### src/rtl/power_pkg.sv
`default_nettype none
// ============================================================================
// Module      : power_pkg
// Description : Shared state encodings and default thresholds used by the
//               workload predictor and the power controller display logic.
// Revision    : 1.0 - initial release
// ============================================================================
package power_pkg;

    // Hysteresis FSM state encodings
    typedef enum logic [1:0] {
        ST_OFF  = 2'd0,
        ST_ON   = 2'd1,
        ST_HOLD = 2'd2
    } wp_state_t;

    // Default measurement and threshold settings
    localparam int DEF_WINDOW       = 16;
    localparam int DEF_CNT_W        = 8;
    localparam int DEF_EWMA_SHIFT   = 2;
    localparam int DEF_ON_THRESH    = 8;
    localparam int DEF_OFF_THRESH   = 3;
    localparam int DEF_HOLD_WINDOWS = 2;
    localparam int DEF_BACKLOG_W    = 6;
    localparam int DEF_BACKLOG_HI   = 16;

endpackage : power_pkg
`default_nettype wire

### src/rtl/workload_predictor_if.sv
`default_nettype none
// ============================================================================
// Module      : workload_predictor_if
// Description : Task activity inputs and prediction outputs of the workload
//               predictor. The slave side is the predictor itself.
// Revision    : 1.0 - initial release
// ============================================================================
interface workload_predictor_if #(
    parameter int CNT_W     = 8,
    parameter int BACKLOG_W = 6
);
    logic                 task_arrive;
    logic                 task_done;
    logic                 force_on;
    logic                 predict;
    logic [CNT_W-1:0]     rate_avg;
    logic [BACKLOG_W-1:0] backlog;
    logic                 window_tick;
    logic [1:0]           state_o;

    // Activity source / prediction consumer
    modport master (
        output task_arrive, task_done, force_on,
        input  predict, rate_avg, backlog, window_tick, state_o
    );

    // Predictor
    modport slave (
        input  task_arrive, task_done, force_on,
        output predict, rate_avg, backlog, window_tick, state_o
    );
endinterface : workload_predictor_if
`default_nettype wire

### src/rtl/ewma_filter.sv
`default_nettype none
// ============================================================================
// Module      : ewma_filter
// Description : Exponentially weighted moving average of per-window samples.
//               acc' = acc - (acc >> SHIFT) + sample, rate = acc >> SHIFT.
//               Also emits a one-cycle strobe after each update.
// Revision    : 1.0 - initial release
// ============================================================================
module ewma_filter #(
    parameter int CNT_W      = 8,
    parameter int EWMA_SHIFT = 2
) (
    input  wire logic             clk,
    input  wire logic             reset_n,
    input  wire logic             update_i,
    input  wire logic [CNT_W-1:0] sample_i,
    output logic      [CNT_W-1:0] rate_avg_o,
    output logic      [CNT_W-1:0] rate_next_o,
    output logic                  tick_o
);
    localparam int ACC_W = CNT_W + EWMA_SHIFT;

    logic [ACC_W-1:0] acc_q;
    logic [ACC_W-1:0] acc_d;
    logic             tick_q;

    // Candidate accumulator value; only committed on an update strobe
    always_comb begin
        acc_d = acc_q - (acc_q >> EWMA_SHIFT) + ACC_W'(sample_i);
    end

    // Accumulator and update strobe registers
    always_ff @(posedge clk or negedge reset_n) begin
        if (!reset_n) begin
            acc_q  <= '0;
            tick_q <= 1'b0;
        end else begin
            tick_q <= update_i;
            if (update_i) begin
                acc_q <= acc_d;
            end
        end
    end

    assign rate_avg_o  = CNT_W'(acc_q >> EWMA_SHIFT);
    assign rate_next_o = CNT_W'(acc_d >> EWMA_SHIFT);
    assign tick_o      = tick_q;

endmodule : ewma_filter
`default_nettype wire

### src/rtl/workload_predictor.sv
`default_nettype none
// ============================================================================
// Module      : workload_predictor
// Description : Counts task arrivals per window, averages the rate, tracks the
//               backlog and drives a hysteresis FSM whose registered predict
//               output gates the power controller's worker clocks.
// Revision    : 1.0 - initial release
// ============================================================================
module workload_predictor
    import power_pkg::*;
#(
    parameter int WINDOW       = DEF_WINDOW,
    parameter int CNT_W        = DEF_CNT_W,
    parameter int EWMA_SHIFT   = DEF_EWMA_SHIFT,
    parameter int ON_THRESH    = DEF_ON_THRESH,
    parameter int OFF_THRESH   = DEF_OFF_THRESH,
    parameter int HOLD_WINDOWS = DEF_HOLD_WINDOWS,
    parameter int BACKLOG_W    = DEF_BACKLOG_W,
    parameter int BACKLOG_HI   = DEF_BACKLOG_HI
) (
    input  wire logic             clk,
    input  wire logic             reset_n,
    workload_predictor_if.slave   bus
);
    localparam int HOLD_W = (HOLD_WINDOWS < 2) ? 1 : $clog2(HOLD_WINDOWS + 1);

    localparam logic [CNT_W-1:0]     WIN_LAST  = CNT_W'(WINDOW - 1);
    localparam logic [CNT_W-1:0]     ON_T      = CNT_W'(ON_THRESH);
    localparam logic [CNT_W-1:0]     OFF_T     = CNT_W'(OFF_THRESH);
    localparam logic [BACKLOG_W-1:0] BL_HI     = BACKLOG_W'(BACKLOG_HI);
    localparam logic [BACKLOG_W-1:0] BL_MAX    = {BACKLOG_W{1'b1}};
    localparam logic [HOLD_W-1:0]    HOLD_LOAD = HOLD_W'(HOLD_WINDOWS);
    localparam logic [HOLD_W-1:0]    HOLD_ONE  = HOLD_W'(1);

    logic [CNT_W-1:0]     win_cnt_q, win_cnt_d;
    logic [CNT_W-1:0]     arr_cnt_q, arr_cnt_d;
    logic [BACKLOG_W-1:0] backlog_q, backlog_d;
    logic [HOLD_W-1:0]    hold_cnt_q, hold_cnt_d;
    wp_state_t            state_q, state_d;
    logic                 predict_q;

    logic                 win_end;
    logic [CNT_W-1:0]     sample;
    logic [CNT_W-1:0]     rate_avg;
    logic [CNT_W-1:0]     rate_next;
    logic                 tick;
    logic                 override;

    assign win_end  = (win_cnt_q == WIN_LAST);
    // The arrival in the window-end cycle still belongs to the closing window
    assign sample   = arr_cnt_q + CNT_W'(bus.task_arrive);
    assign override = bus.force_on || (backlog_q >= BL_HI);

    // Window position and per-window arrival count
    always_comb begin
        win_cnt_d = win_end ? '0 : win_cnt_q + 1'b1;
        arr_cnt_d = win_end ? '0 : sample;
    end

    // Backlog: saturate up, ignore completions when empty
    always_comb begin
        backlog_d = backlog_q;
        case ({bus.task_arrive, bus.task_done})
            2'b10:   if (backlog_q != BL_MAX) backlog_d = backlog_q + 1'b1;
            2'b01:   if (backlog_q != '0)     backlog_d = backlog_q - 1'b1;
            default: backlog_d = backlog_q;
        endcase
    end

    // Counter registers
    always_ff @(posedge clk or negedge reset_n) begin
        if (!reset_n) begin
            win_cnt_q <= '0;
            arr_cnt_q <= '0;
            backlog_q <= '0;
        end else begin
            win_cnt_q <= win_cnt_d;
            arr_cnt_q <= arr_cnt_d;
            backlog_q <= backlog_d;
        end
    end

    ewma_filter #(
        .CNT_W      (CNT_W),
        .EWMA_SHIFT (EWMA_SHIFT)
    ) u_ewma (
        .clk         (clk),
        .reset_n     (reset_n),
        .update_i    (win_end),
        .sample_i    (sample),
        .rate_avg_o  (rate_avg),
        .rate_next_o (rate_next),
        .tick_o      (tick)
    );

    // Hysteresis next-state: overrides act every cycle, rate rules only at window end
    always_comb begin
        state_d    = state_q;
        hold_cnt_d = hold_cnt_q;
        if (override) begin
            state_d = ST_ON;
        end else if (win_end) begin
            case (state_q)
                ST_OFF: begin
                    if (rate_next >= ON_T) state_d = ST_ON;
                end
                ST_ON: begin
                    if (rate_next <= OFF_T) begin
                        state_d    = ST_HOLD;
                        hold_cnt_d = HOLD_LOAD;
                    end
                end
                ST_HOLD: begin
                    if (rate_next > OFF_T) begin
                        state_d = ST_ON;
                    end else if (hold_cnt_q == HOLD_ONE) begin
                        state_d = ST_OFF;
                    end else begin
                        hold_cnt_d = hold_cnt_q - 1'b1;
                    end
                end
                default: state_d = ST_OFF;
            endcase
        end
    end

    // FSM state, hold counter and registered predict output
    always_ff @(posedge clk or negedge reset_n) begin
        if (!reset_n) begin
            state_q    <= ST_OFF;
            hold_cnt_q <= '0;
            predict_q  <= 1'b0;
        end else begin
            state_q    <= state_d;
            hold_cnt_q <= hold_cnt_d;
            predict_q  <= (state_d == ST_ON) || (state_d == ST_HOLD);
        end
    end

    assign bus.predict     = predict_q;
    assign bus.rate_avg    = rate_avg;
    assign bus.backlog     = backlog_q;
    assign bus.window_tick = tick;
    assign bus.state_o     = state_q;

endmodule : workload_predictor
`default_nettype wire

### src/flat_wrapper.sv
// flat-port wrapper written by rule: the top's interface ports become plain ports
module workload_predictor_flat import power_pkg::*;
#(
    parameter int WINDOW       = DEF_WINDOW,
    parameter int CNT_W        = DEF_CNT_W,
    parameter int EWMA_SHIFT   = DEF_EWMA_SHIFT,
    parameter int ON_THRESH    = DEF_ON_THRESH,
    parameter int OFF_THRESH   = DEF_OFF_THRESH,
    parameter int HOLD_WINDOWS = DEF_HOLD_WINDOWS,
    parameter int BACKLOG_W    = DEF_BACKLOG_W,
    parameter int BACKLOG_HI   = DEF_BACKLOG_HI
)
  (clk, reset_n, bus_task_arrive, bus_task_done, bus_force_on, bus_predict, bus_rate_avg, bus_backlog, bus_window_tick, bus_state_o);
  workload_predictor_if #(.CNT_W(CNT_W), .BACKLOG_W(BACKLOG_W)) bus_i ();
  input  wire logic clk;
  input  wire logic reset_n;
  input wire logic [$bits(bus_i.task_arrive)-1:0] bus_task_arrive;
  input wire logic [$bits(bus_i.task_done)-1:0] bus_task_done;
  input wire logic [$bits(bus_i.force_on)-1:0] bus_force_on;
  output wire logic [$bits(bus_i.predict)-1:0] bus_predict;
  output wire logic [$bits(bus_i.rate_avg)-1:0] bus_rate_avg;
  output wire logic [$bits(bus_i.backlog)-1:0] bus_backlog;
  output wire logic [$bits(bus_i.window_tick)-1:0] bus_window_tick;
  output wire logic [$bits(bus_i.state_o)-1:0] bus_state_o;
  assign bus_i.task_arrive = bus_task_arrive;
  assign bus_i.task_done = bus_task_done;
  assign bus_i.force_on = bus_force_on;
  assign bus_predict = bus_i.predict;
  assign bus_rate_avg = bus_i.rate_avg;
  assign bus_backlog = bus_i.backlog;
  assign bus_window_tick = bus_i.window_tick;
  assign bus_state_o = bus_i.state_o;
  workload_predictor #(.WINDOW(WINDOW), .CNT_W(CNT_W), .EWMA_SHIFT(EWMA_SHIFT), .ON_THRESH(ON_THRESH), .OFF_THRESH(OFF_THRESH), .HOLD_WINDOWS(HOLD_WINDOWS), .BACKLOG_W(BACKLOG_W), .BACKLOG_HI(BACKLOG_HI)) u_core (.clk(clk), .reset_n(reset_n), .bus(bus_i));
endmodule
### config.mk
export PLATFORM = asap7
export DESIGN_NAME = workload_predictor_flat
export DESIGN_NICKNAME = d
export VERILOG_FILES = /design/src/rtl/power_pkg.sv /design/src/rtl/workload_predictor_if.sv /design/src/rtl/ewma_filter.sv /design/src/rtl/workload_predictor.sv /design/src/flat_wrapper.sv
export SDC_FILE = /design/constraint.sdc
export NUM_CORES = 1
export LEC_CHECK = 0
export BUFFER_PORTS_ARGS = -buffer_cell BUFx4_ASAP7_75t_R
export CAP_MARGIN = 20
export CORE_UTILIZATION = 60
export CORNER = WC
export DETAILED_ROUTE_END_ITERATION = 8
export PLACE_DENSITY_LB_ADDON = 0.3
export RECOVER_POWER = 25
export SYNTH_ARGS = -nofsm -noshare
export SYNTH_HDL_FRONTEND = slang
export SYNTH_SLANG_ARGS = --single-unit
### constraint.sdc
# times in ps, capacitances in fF
create_clock -name clk -period 1015 [get_ports clk]
set_input_delay 152.25 -clock clk [delete_from_list [all_inputs] [get_ports clk]]
set_output_delay 152.25 -clock clk [all_outputs]
set_load 5 [all_outputs]
### asap7_excerpts/config.mk
# Excerpt of asap7/config.mk
# A value set with ?= is a default, which the design's own settings replace.
export DONT_USE_CELLS          = *x1p*_ASAP7* *xp*_ASAP7*
export DONT_USE_CELLS          += SDF* ICG*
export PLACE_DENSITY ?= 0.60
export MIN_ROUTING_LAYER       ?= M2
export MIN_CLK_ROUTING_LAYER   ?= M4
export MAX_ROUTING_LAYER       ?= M7
### asap7_excerpts/tech.lef
# Excerpt of asap7/lef/asap7_tech_1x_201209.lef
LAYER M1
  TYPE ROUTING ;
  DIRECTION VERTICAL ;
  PITCH 0.036 ;
  WIDTH 0.018 ;
END M1
LAYER M2
  TYPE ROUTING ;
  DIRECTION HORIZONTAL ;
  WIDTH 0.018 ;
  PITCH 0.045 0.036 ;
END M2
LAYER M3
  TYPE ROUTING ;
  DIRECTION VERTICAL ;
  PITCH 0.036 ;
  WIDTH 0.018 ;
END M3
LAYER M4
  TYPE ROUTING ;
  DIRECTION HORIZONTAL ;
  PITCH 0.048 ;
  WIDTH 0.024 ;
END M4
LAYER M5
  TYPE ROUTING ;
  DIRECTION VERTICAL ;
  PITCH 0.048 ;
  WIDTH 0.024 ;
END M5
LAYER M6
  TYPE ROUTING ;
  DIRECTION HORIZONTAL ;
  PITCH 0.064 ;
  WIDTH 0.032 ;
END M6
LAYER M7
  TYPE ROUTING ;
  DIRECTION VERTICAL ;
  PITCH 0.064 ;
  WIDTH 0.032 ;
  TYPE ROUTING ;
  DIRECTION VERTICAL ;
END M7
# Excerpt of asap7/lef/asap7sc7p5t_28_R_1x_220121a.lef
SITE asap7sc7p5t
  CLASS CORE ;
  SIZE 0.054 BY 0.270 ;
END asap7sc7p5t
### asap7_excerpts/setRC.tcl
# Excerpt of asap7/setRC.tcl
# Resistance in kohm and capacitance in fF, per um of wire. Final timing uses extracted values instead.
set_layer_rc -layer M2 -resistance 4.62311E-02 -capacitance 1.84542E-01
set_layer_rc -layer M3 -resistance 3.63251E-02 -capacitance 1.53955E-01
set_layer_rc -layer M4 -resistance 2.03083E-02 -capacitance 1.89434E-01
set_layer_rc -layer M5 -resistance 1.93005E-02 -capacitance 1.71593E-01
set_layer_rc -layer M6 -resistance 1.18619E-02 -capacitance 1.76146E-01
set_layer_rc -layer M7 -resistance 1.25311E-02 -capacitance 1.47030E-01
set_wire_rc -signal -resistance 3.23151E-02 -capacitance 1.73323E-01
set_wire_rc -clock -resistance 5.13971E-02 -capacitance 1.44549E-01
### asap7_excerpts/cells.lib
/* Parts of the Liberty data used for synthesis and timing (excerpt, values as in the source).
   Cells: for some kinds of gate, the type with the most instances after synthesis. Some cells of
   the worst setup path after synthesis are included. Some of that path's arcs have their delay
   table, in full. Of an arc's conditions, only those that set its delay on the path are kept.
   Further tables are examples, with their first few index points only. All files have the units and
   conditions of the first. Other cells, attributes and tables are omitted. */
/* asap7/lib/NLDM/asap7sc7p5t_INVBUF_RVT_SS_nldm_220122.lib.gz */
library (asap7sc7p5t_INVBUF_RVT_SS_nldm_211120) {
  delay_model : table_lookup;
  capacitive_load_unit (1,ff);
  leakage_power_unit : "1pW";
  time_unit : "1ps";
  voltage_unit : "1V";
  nom_temperature : 100;
  nom_voltage : 0.63;
  operating_conditions (PVT_0P63V_100C) {
    process : 1;
    temperature : 100;
    voltage : 0.63;
  }
  cell (INVx1_ASAP7_75t_R) {
    area : 0.04374;
    leakage_power () {
      value : 707.158;
    }
    pin (Y) {
      direction : output;
      function : "!A";
      max_capacitance : 46.08;
    }
    pin (A) {
      direction : input;
      capacitance : 0.578766;
    }
  }
}
/* asap7/lib/NLDM/asap7sc7p5t_OA_RVT_SS_nldm_211120.lib.gz */
library (asap7sc7p5t_OA_RVT_SS_nldm_211120) {
  lu_table_template (delay_template_7x7_x1) {
    variable_1 : input_net_transition;
    variable_2 : total_output_net_capacitance;
  }
  cell (OA22x2_ASAP7_75t_R) {
    area : 0.1458;
    pin (Y) {
      direction : output;
      function : "(A1 * B1) + (A1 * B2) + (A2 * B1) + (A2 * B2)";
      max_capacitance : 92.16;
      timing () {
        related_pin : "B2";
        timing_sense : positive_unate;
        timing_type : combinational;
        when : "(A1 * !A2 * !B1)";
        cell_fall (delay_template_7x7_x1) {
          index_1 ("5, 10, 20, 40, 80, 160, 320");
          index_2 ("1.44, 2.88, 5.76, 11.52, 23.04, 46.08, 92.16");
          values ( \
            "39.5447, 45.1788, 54.2457, 69.7489, 98.4056, 154.472, 266.057", \
            "40.8698, 46.5044, 55.5715, 71.0617, 99.7348, 155.799, 267.391", \
            "43.7361, 49.3645, 58.4495, 73.9437, 102.62, 158.677, 270.262", \
            "50.3226, 55.7934, 64.8847, 80.392, 109.175, 165.122, 276.716", \
            "61.493, 67.2732, 76.4221, 92.0613, 120.766, 176.845, 288.433", \
            "77.122, 83.2988, 92.8243, 108.933, 137.984, 194.13, 305.608", \
            "98.1357, 104.947, 115.264, 131.803, 161.098, 217.385, 329.131" \
          );
        }
      }
    }
    pin (A1) {
      direction : input;
      capacitance : 0.505509;
    }
    pin (A2) {
      direction : input;
      capacitance : 0.543659;
    }
    pin (B1) {
      direction : input;
      capacitance : 0.46075;
    }
    pin (B2) {
      direction : input;
      capacitance : 0.51334;
    }
  }
}
/* asap7/lib/NLDM/asap7sc7p5t_SEQ_RVT_SS_nldm_220123.lib */
library (asap7sc7p5t_SEQ_RVT_SS_nldm_220123) {
  power_lut_template (passive_power_template_7x1) {
    variable_1 : input_transition_time;
  }
  cell (DFFASRHQNx1_ASAP7_75t_R) {
    area : 0.37908;
    leakage_power () {
      value : 4004.39;
    }
    pin (QN) {
      direction : output;
      function : "IQN";
      max_capacitance : 46.08;
    }
    pin (CLK) {
      direction : input;
      capacitance : 0.433982;
      internal_power () {
        when : "(!D * !RESETN * !SETN * !QN)";
        rise_power (passive_power_template_7x1) {
          index_1 ("5, 10, 20");
          values ( \
            "0.212268, 0.210696, 0.208206" \
          );
        }
      }
    }
    pin (D) {
      direction : input;
      capacitance : 0.527811;
    }
    pin (RESETN) {
      direction : input;
      capacitance : 0.704025;
    }
    pin (SETN) {
      direction : input;
      capacitance : 1.02641;
    }
    ff (IQN,IQNN) {
      clear : "!SETN";
      clocked_on : "CLK";
      next_state : "!D";
      preset : "!RESETN";
    }
  }
}
/* asap7/lib/NLDM/asap7sc7p5t_SIMPLE_RVT_SS_nldm_211120.lib.gz */
library (asap7sc7p5t_SIMPLE_RVT_SS_nldm_211120) {
  lu_table_template (delay_template_7x7_x1) {
    variable_1 : input_net_transition;
    variable_2 : total_output_net_capacitance;
  }
  power_lut_template (power_template_7x7_x1) {
    variable_1 : input_transition_time;
    variable_2 : total_output_net_capacitance;
  }
  cell (AND2x2_ASAP7_75t_R) {
    area : 0.08748;
    leakage_power () {
      value : 2258.46;
    }
    pin (Y) {
      direction : output;
      function : "(A * B)";
      max_capacitance : 92.16;
    }
    pin (A) {
      direction : input;
      capacitance : 0.447496;
    }
    pin (B) {
      direction : input;
      capacitance : 0.490388;
    }
  }
  cell (OR3x1_ASAP7_75t_R) {
    area : 0.08748;
    pin (Y) {
      direction : output;
      function : "(A) + (B) + (C)";
      max_capacitance : 46.08;
      timing () {
        related_pin : "B";
        timing_sense : positive_unate;
        timing_type : combinational;
        cell_fall (delay_template_7x7_x1) {
          index_1 ("5, 10, 20, 40, 80, 160, 320");
          index_2 ("0.72, 1.44, 2.88, 5.76, 11.52, 23.04, 46.08");
          values ( \
            "42.4077, 47.9222, 56.9502, 72.4398, 101.04, 156.972, 268.35", \
            "43.5176, 49.032, 58.0555, 73.559, 102.169, 158.074, 269.471", \
            "45.6194, 51.1394, 60.1678, 75.676, 104.29, 160.214, 271.598", \
            "49.9718, 55.5064, 64.4964, 80.0209, 108.62, 164.55, 275.939", \
            "57.4705, 63.2275, 72.5394, 88.192, 116.881, 172.776, 284.184", \
            "68.266, 74.3146, 83.9435, 100.062, 129.31, 185.488, 296.961", \
            "84.5039, 91.0734, 101.278, 117.925, 147.395, 203.894, 316.015" \
          );
        }
      }
    }
    pin (A) {
      direction : input;
      capacitance : 0.549179;
    }
    pin (B) {
      direction : input;
      capacitance : 0.510903;
    }
    pin (C) {
      direction : input;
      capacitance : 0.511424;
    }
  }
  cell (XNOR2x2_ASAP7_75t_R) {
    area : 0.16038;
    leakage_power () {
      value : 3279.96;
    }
    pin (Y) {
      direction : output;
      function : "(A * B) + (!A * !B)";
      max_capacitance : 92.16;
      internal_power () {
        related_pin : "B";
        when : "!A";
        rise_power (power_template_7x7_x1) {
          index_1 ("5, 10");
          index_2 ("1.44, 2.88, 5.76");
          values ( \
            "0.379542, 0.384957, 0.390199", \
            "0.376069, 0.38137, 0.386632" \
          );
        }
      }
    }
    pin (A) {
      direction : input;
      capacitance : 0.902191;
    }
    pin (B) {
      direction : input;
      capacitance : 0.858791;
    }
  }
}
### Use of the excerpt's cells after synthesis

Instances and area:

| library cell | count | area (um^2) |
|---|---|---|
| DFFASRHQNx1 | 38 | 14.405 |
| INVx1 | 31 | 1.356 |
| XNOR2x2 | 17 | 2.726 |
| AND2x2 | 15 | 1.312 |
| OR3x1 | 13 | 1.137 |
| OA22x2 | 2 | 0.292 |
| types not in the excerpt (26) | 142 | 15.892 |
| all cells | 258 | 37.121 |

### Slew, load and delay along the worst setup path after synthesis

No wires, ideal clock.

| launch | value |
|---|---|
| kind | input port to flip-flop |
| arrival at the input port | 152.2 ps |

Arcs:

| library cell | timing arc | edges | slew at the input (ps) | fanout | load (fF) | cell delay (ps) |
|---|---|---|---|---|---|---|
| INVx1 | A to Y | rise to fall | 0.0 | 4 | 2.97 | 17.1 |
| OR3x1 | B to Y | fall to fall | 31.8 | 4 | 2.33 | 59.3 |
| OR3x1 | C to Y | fall to fall | 35.0 | 3 | 1.89 | 57.4 |
| OR2x2 | B to Y | fall to fall | 30.9 | 1 | 0.89 | 40.2 |
| XOR2x2 | B to Y | fall to fall | 15.5 | 2 | 1.83 | 44.2 |
| FAx1 | CI to CON | fall to rise | 21.0 | 7 | 4.15 | 76.8 |
| FAx1 | CON to SN | rise to fall | 152.0 | 5 | 2.75 | 69.2 |
| OA22x2 | B2 to Y | fall to fall | 97.0 | 1 | 0.84 | 62.4 |
| OA221x2 | C to Y | fall to fall | 18.4 | 1 | 0.51 | 38.5 |
| OR3x1 | B to Y | fall to fall | 18.6 | 3 | 2.60 | 58.1 |
| XNOR2x2 | A to Y | fall to rise | 37.1 | 2 | 1.45 | 51.3 |
| AND4x1 | D to Y | rise to rise | 20.1 | 3 | 1.56 | 53.9 |
| AND4x2 | D to Y | rise to rise | 34.6 | 5 | 3.87 | 69.4 |
| AND5x2 | D to Y | rise to rise | 43.6 | 2 | 1.63 | 67.2 |
| OR3x2 | B to Y | rise to rise | 28.1 | 1 | 0.53 | 27.5 |

| end of the path | value |
|---|---|
| arrival time | 944.6 ps |
| data required time | 981.8 ps |
| path slack | 37.2 ps |

==> flow_summary_export.csv <==
group,metric,value,unit
run_status,status,"completed",
setup_path,critical_path_depth,13,
setup_path,worstPathMaxFanout,7,
global_route,busiest_layer,"M2",
routing,dr.pass1.iters,3,
setup_path,rrSetupSlack,83,ps
floorplanning,initial_core_util,0.6271,
setup_path,crit_family,"simple AND/OR/NAND/NOR gates",
timing,min_period,931.9,ps
timing,worstMarginPinSlew,246.2,ps
final_layout,diodes,0,
min_path,hold_depth,0,
setup_path,max_stage_delay,164,ps
global_route,m2_usage,0.1652,
synthesis,synth_cell_types,32,
synthesis,async_flop_share,1.000,
synthesis,yosys-top-cells-count,"38 x DFFASRHQNx1, 31 x INVx1, 17 x XNOR2x2, 15 x AND2x2, 15 x AND3x1",
synthesis,synth_area_leaders,"DFFASRHQNx1 39%, XNOR2x2 7.3%, FAx1 6.0%",
synthesis,synth.most_common_cell,"DFFASRHQNx1",
routing,via_per_inst,6.332,
timing,timing.final.crit_share,0.9181,
global_route,grt_use_total,0.07436,
place,pre_cts_slack,4.213,ps
place,portBuffers,22,
pwr,ir_worst_vdd,2.114,mV
min_path,hold_start,"u_core.win_cnt_q[0]$_DFF_PN0_",
setup_path,crit_type,"register to register",
routing,route.detailed.drc,0,
setup_path,cp.required,1069,ps
synthesis,ys.flop_type,"DFFASRHQNx1",
timing,hold_viol,0,
timing,slew_viol_final,0,
global_route,globalRoutem4Util,0.02067,
synthesis,avgSynthCellArea,0.1439,µm²
floorplanning,rows,28,
synthesis,syn_inst,258,
timing,setup_violations,0,
routing,routedWlPerCell,1.495,µm
setup_path,cp_cell_sequence,"OR3x1 > OR3x1 > OR2x2 > XOR2x2 > FAx1 > OA22x2 > OA221x2 > OR3x1 > XNOR2x2 > AND4x1 > AND4x2 > AND5x2 > OR3x2",
clock_network,post-cts-setup-buffer-count,0,
floorplanning,ios,23,
synthesis,synth_top_area_frac,0.3881,
routing,antenna_left,0,
clock_network,h-tree-depth,2,
pwr,p_leak,434.3,nW
clock_network,path_clk_slew,59,ps
clock_network,ctsHoldBuffers,0,
clock_network,cts_resized,0,
setup_path,critical_path_arrival,986,ps
global_route,grt_pass1_wl,957,µm
setup_path,r2r-end,"u_core.hold_cnt_q[0]$_DFFE_PN0P_",
flow_run,cap_violations,0,
synthesis,syn_area,37.12,µm²
setup_path,ff2ff_path_depth,13,
place,dpl.hpwl,448.6,µm
routing,routed_wl,562,µm
timing,fin_ws,83.11,ps
final_layout,area_growth_syn_to_layout,15.75,%
timing,clock.fmax,1073,MHz
global_route,grt_pass1_vias,2208,
setup_path,cp-end-kind,"register",
global_route,grt_util_m3,0.1565,
timing,rsz0062_at_grt,"no",
synthesis,ys_ff_latch,38,
setup_path,critPathMostFrequentCell,"OR3x1",
clock_network,cts_buffer_depth,2,
setup_path,cp_slowest_cell,"FAx1",
clock_network,cts-root-buf,"BUFx2",
min_path,min_path_type,"register to register",
clock_network,numCtsBuffers,5,
routing,drtIter0Drc,45,
setup_path,start_kind,"register",
floorplanning,die_w,9.865,µm
final_layout,fin_nets,335,
global_route,grt_max_degree,39,
synthesis,yosys_warnings,1,
global_route,overflow,0,
routing,vias,2381,
synthesis,synth_top_cell_by_area,"DFFASRHQNx1",
floorplanning,die_h,9.865,µm
timing,fin_setup_tns,0,ps
pwr,power_density,5780,nW/µm²
min_path,min_to,"u_core.win_cnt_q[0]$_DFF_PN0_",
timing,fin_skew,10.05,ps
final_layout,final_layout_size_suffix_gt1_frac,0.3688,
floorplanning,dieArea,97.32,µm²
floorplanning,coreArea,59.19,µm²
clock_network,insertion_delay,81,ps
place,place_congestion,0.5660,
clock_network,cts_tree,"done",
setup_path,critPathBufInv,0,
clock_network,cts.sinks,38,
synthesis,seq_area_frac_synth,0.3881,
timing,slew_headroom,0.2307,
setup_path,r2r-start,"u_core.arr_cnt_q[0]$_DFF_PN0_",
cells by family after synthesis:
group / after synthesis / synth area share
simple gates: 85 / 0.2117
other cells: 1 / 0.001178
flops: 38 / 0.3881
fa+ha+maj: 13 / 0.06756
compound gates: 47 / 0.1402
buf+inv: 45 / 0.06599
xor+xnor: 29 / 0.1253
registers in the layout, indices dropped and copies added, names as in the netlist:
register / count
u_core.bus.backlog: 6
u_core.bus.predict: 1
u_core.u_ewma.acc_q: 10
u_core.bus.state_o: 2
u_core.win_cnt_q: 8
u_core.hold_cnt_q: 2
u_core.arr_cnt_q: 8
u_core.u_ewma.tick_o: 1
layer usage:
metal  up-vias  wire (µm)  part of all wire
M1         902          -                 -
M2        1342        206              0.37
M3         119        296              0.53
M4          18         42             0.075
M5           0         15             0.027
M6           0          0                 0
M7           -          0                 0
how the worst max path moves through the flow:
| stage | startpoint | to |
|---|---|---|
| 5_1_grt | u_core.arr_cnt_q[0]$_DFF_PN0_ | u_core.hold_cnt_q[0]$_DFFE_PN0P_ |
| 3_5_place_dp | bus_task_arrive | u_core.hold_cnt_q[0]$_DFFE_PN0P_ |
| 4_1_cts | u_core.arr_cnt_q[0]$_DFF_PN0_ | u_core.hold_cnt_q[0]$_DFFE_PN0P_ |
| 2_1_floorplan | bus_task_arrive | u_core.hold_cnt_q[0]$_DFFE_PN0P_ |
| 3_3_place_gp | bus_task_arrive | u_core.hold_cnt_q[0]$_DFFE_PN0P_ |
| 6_report | u_core.arr_cnt_q[0]$_DFF_PN0_ | u_core.hold_cnt_q[0]$_DFFE_PN0P_ |
layout make-up:
class | count | area, µm²
multi-input cells | 174 | 20.22
fillers | 311 | 16.23
flip-flops and latches | 38 | 14.41
repair buffers | 30 | 2.799
tie cells | 38 | 1.662
well taps | 56 | 1.633
inverters | 32 | 1.414
clock buffers | 7 | 0.7436
clock inverters | 1 | 0.08748
layout by cell type (no fill, tap or decap), types with 3 or more instances in the layout:
cell type / count
AND2x2: 15
AND3x1: 15
AND4x1: 4
AND4x2: 3
AO21x1: 13
BUFx2: 14
BUFx4: 21
DFFASRHQNx1: 38
FAx1: 11
INVx1: 31
NAND2x1: 10
NOR2x1: 11
OA211x2: 3
OA21x2: 13
OAI21x1: 10
OR2x2: 8
OR3x1: 13
OR4x1: 3
TIEHIx1: 38
XNOR2x2: 17
XOR2x2: 12
per-stage QoR:
step / utilization / hold slack [ps] / power, mW / std cells / cell area (µm²)
final: 0.7259 / 89.72 / 0.2483 / 376 / 42.97
after global routing: 0.7259 / 91.79 / 0.2584 / 376 / 42.97
after CTS: 0.7264 / 86.07 / 0.2488 / 376 / 43.00
after detailed placement: 0.7123 / 91.11 / 0.2271 / 368 / 42.17
after global placement: 0.7123 / 89.52 / 0.2253 / 368 / 42.17
after floorplan: - / 83.82 / 0.1987 / 295 / 38.74
power breakdown:
part           total (mW)  switching (mW)  internal (mW)
clock              0.0219          0.0117         0.0102
sequential         0.0492          0.0106         0.0384
combinational       0.177          0.0865         0.0905
total               0.248           0.109          0.139
Note: power is estimated with default switching activity, not from simulation.
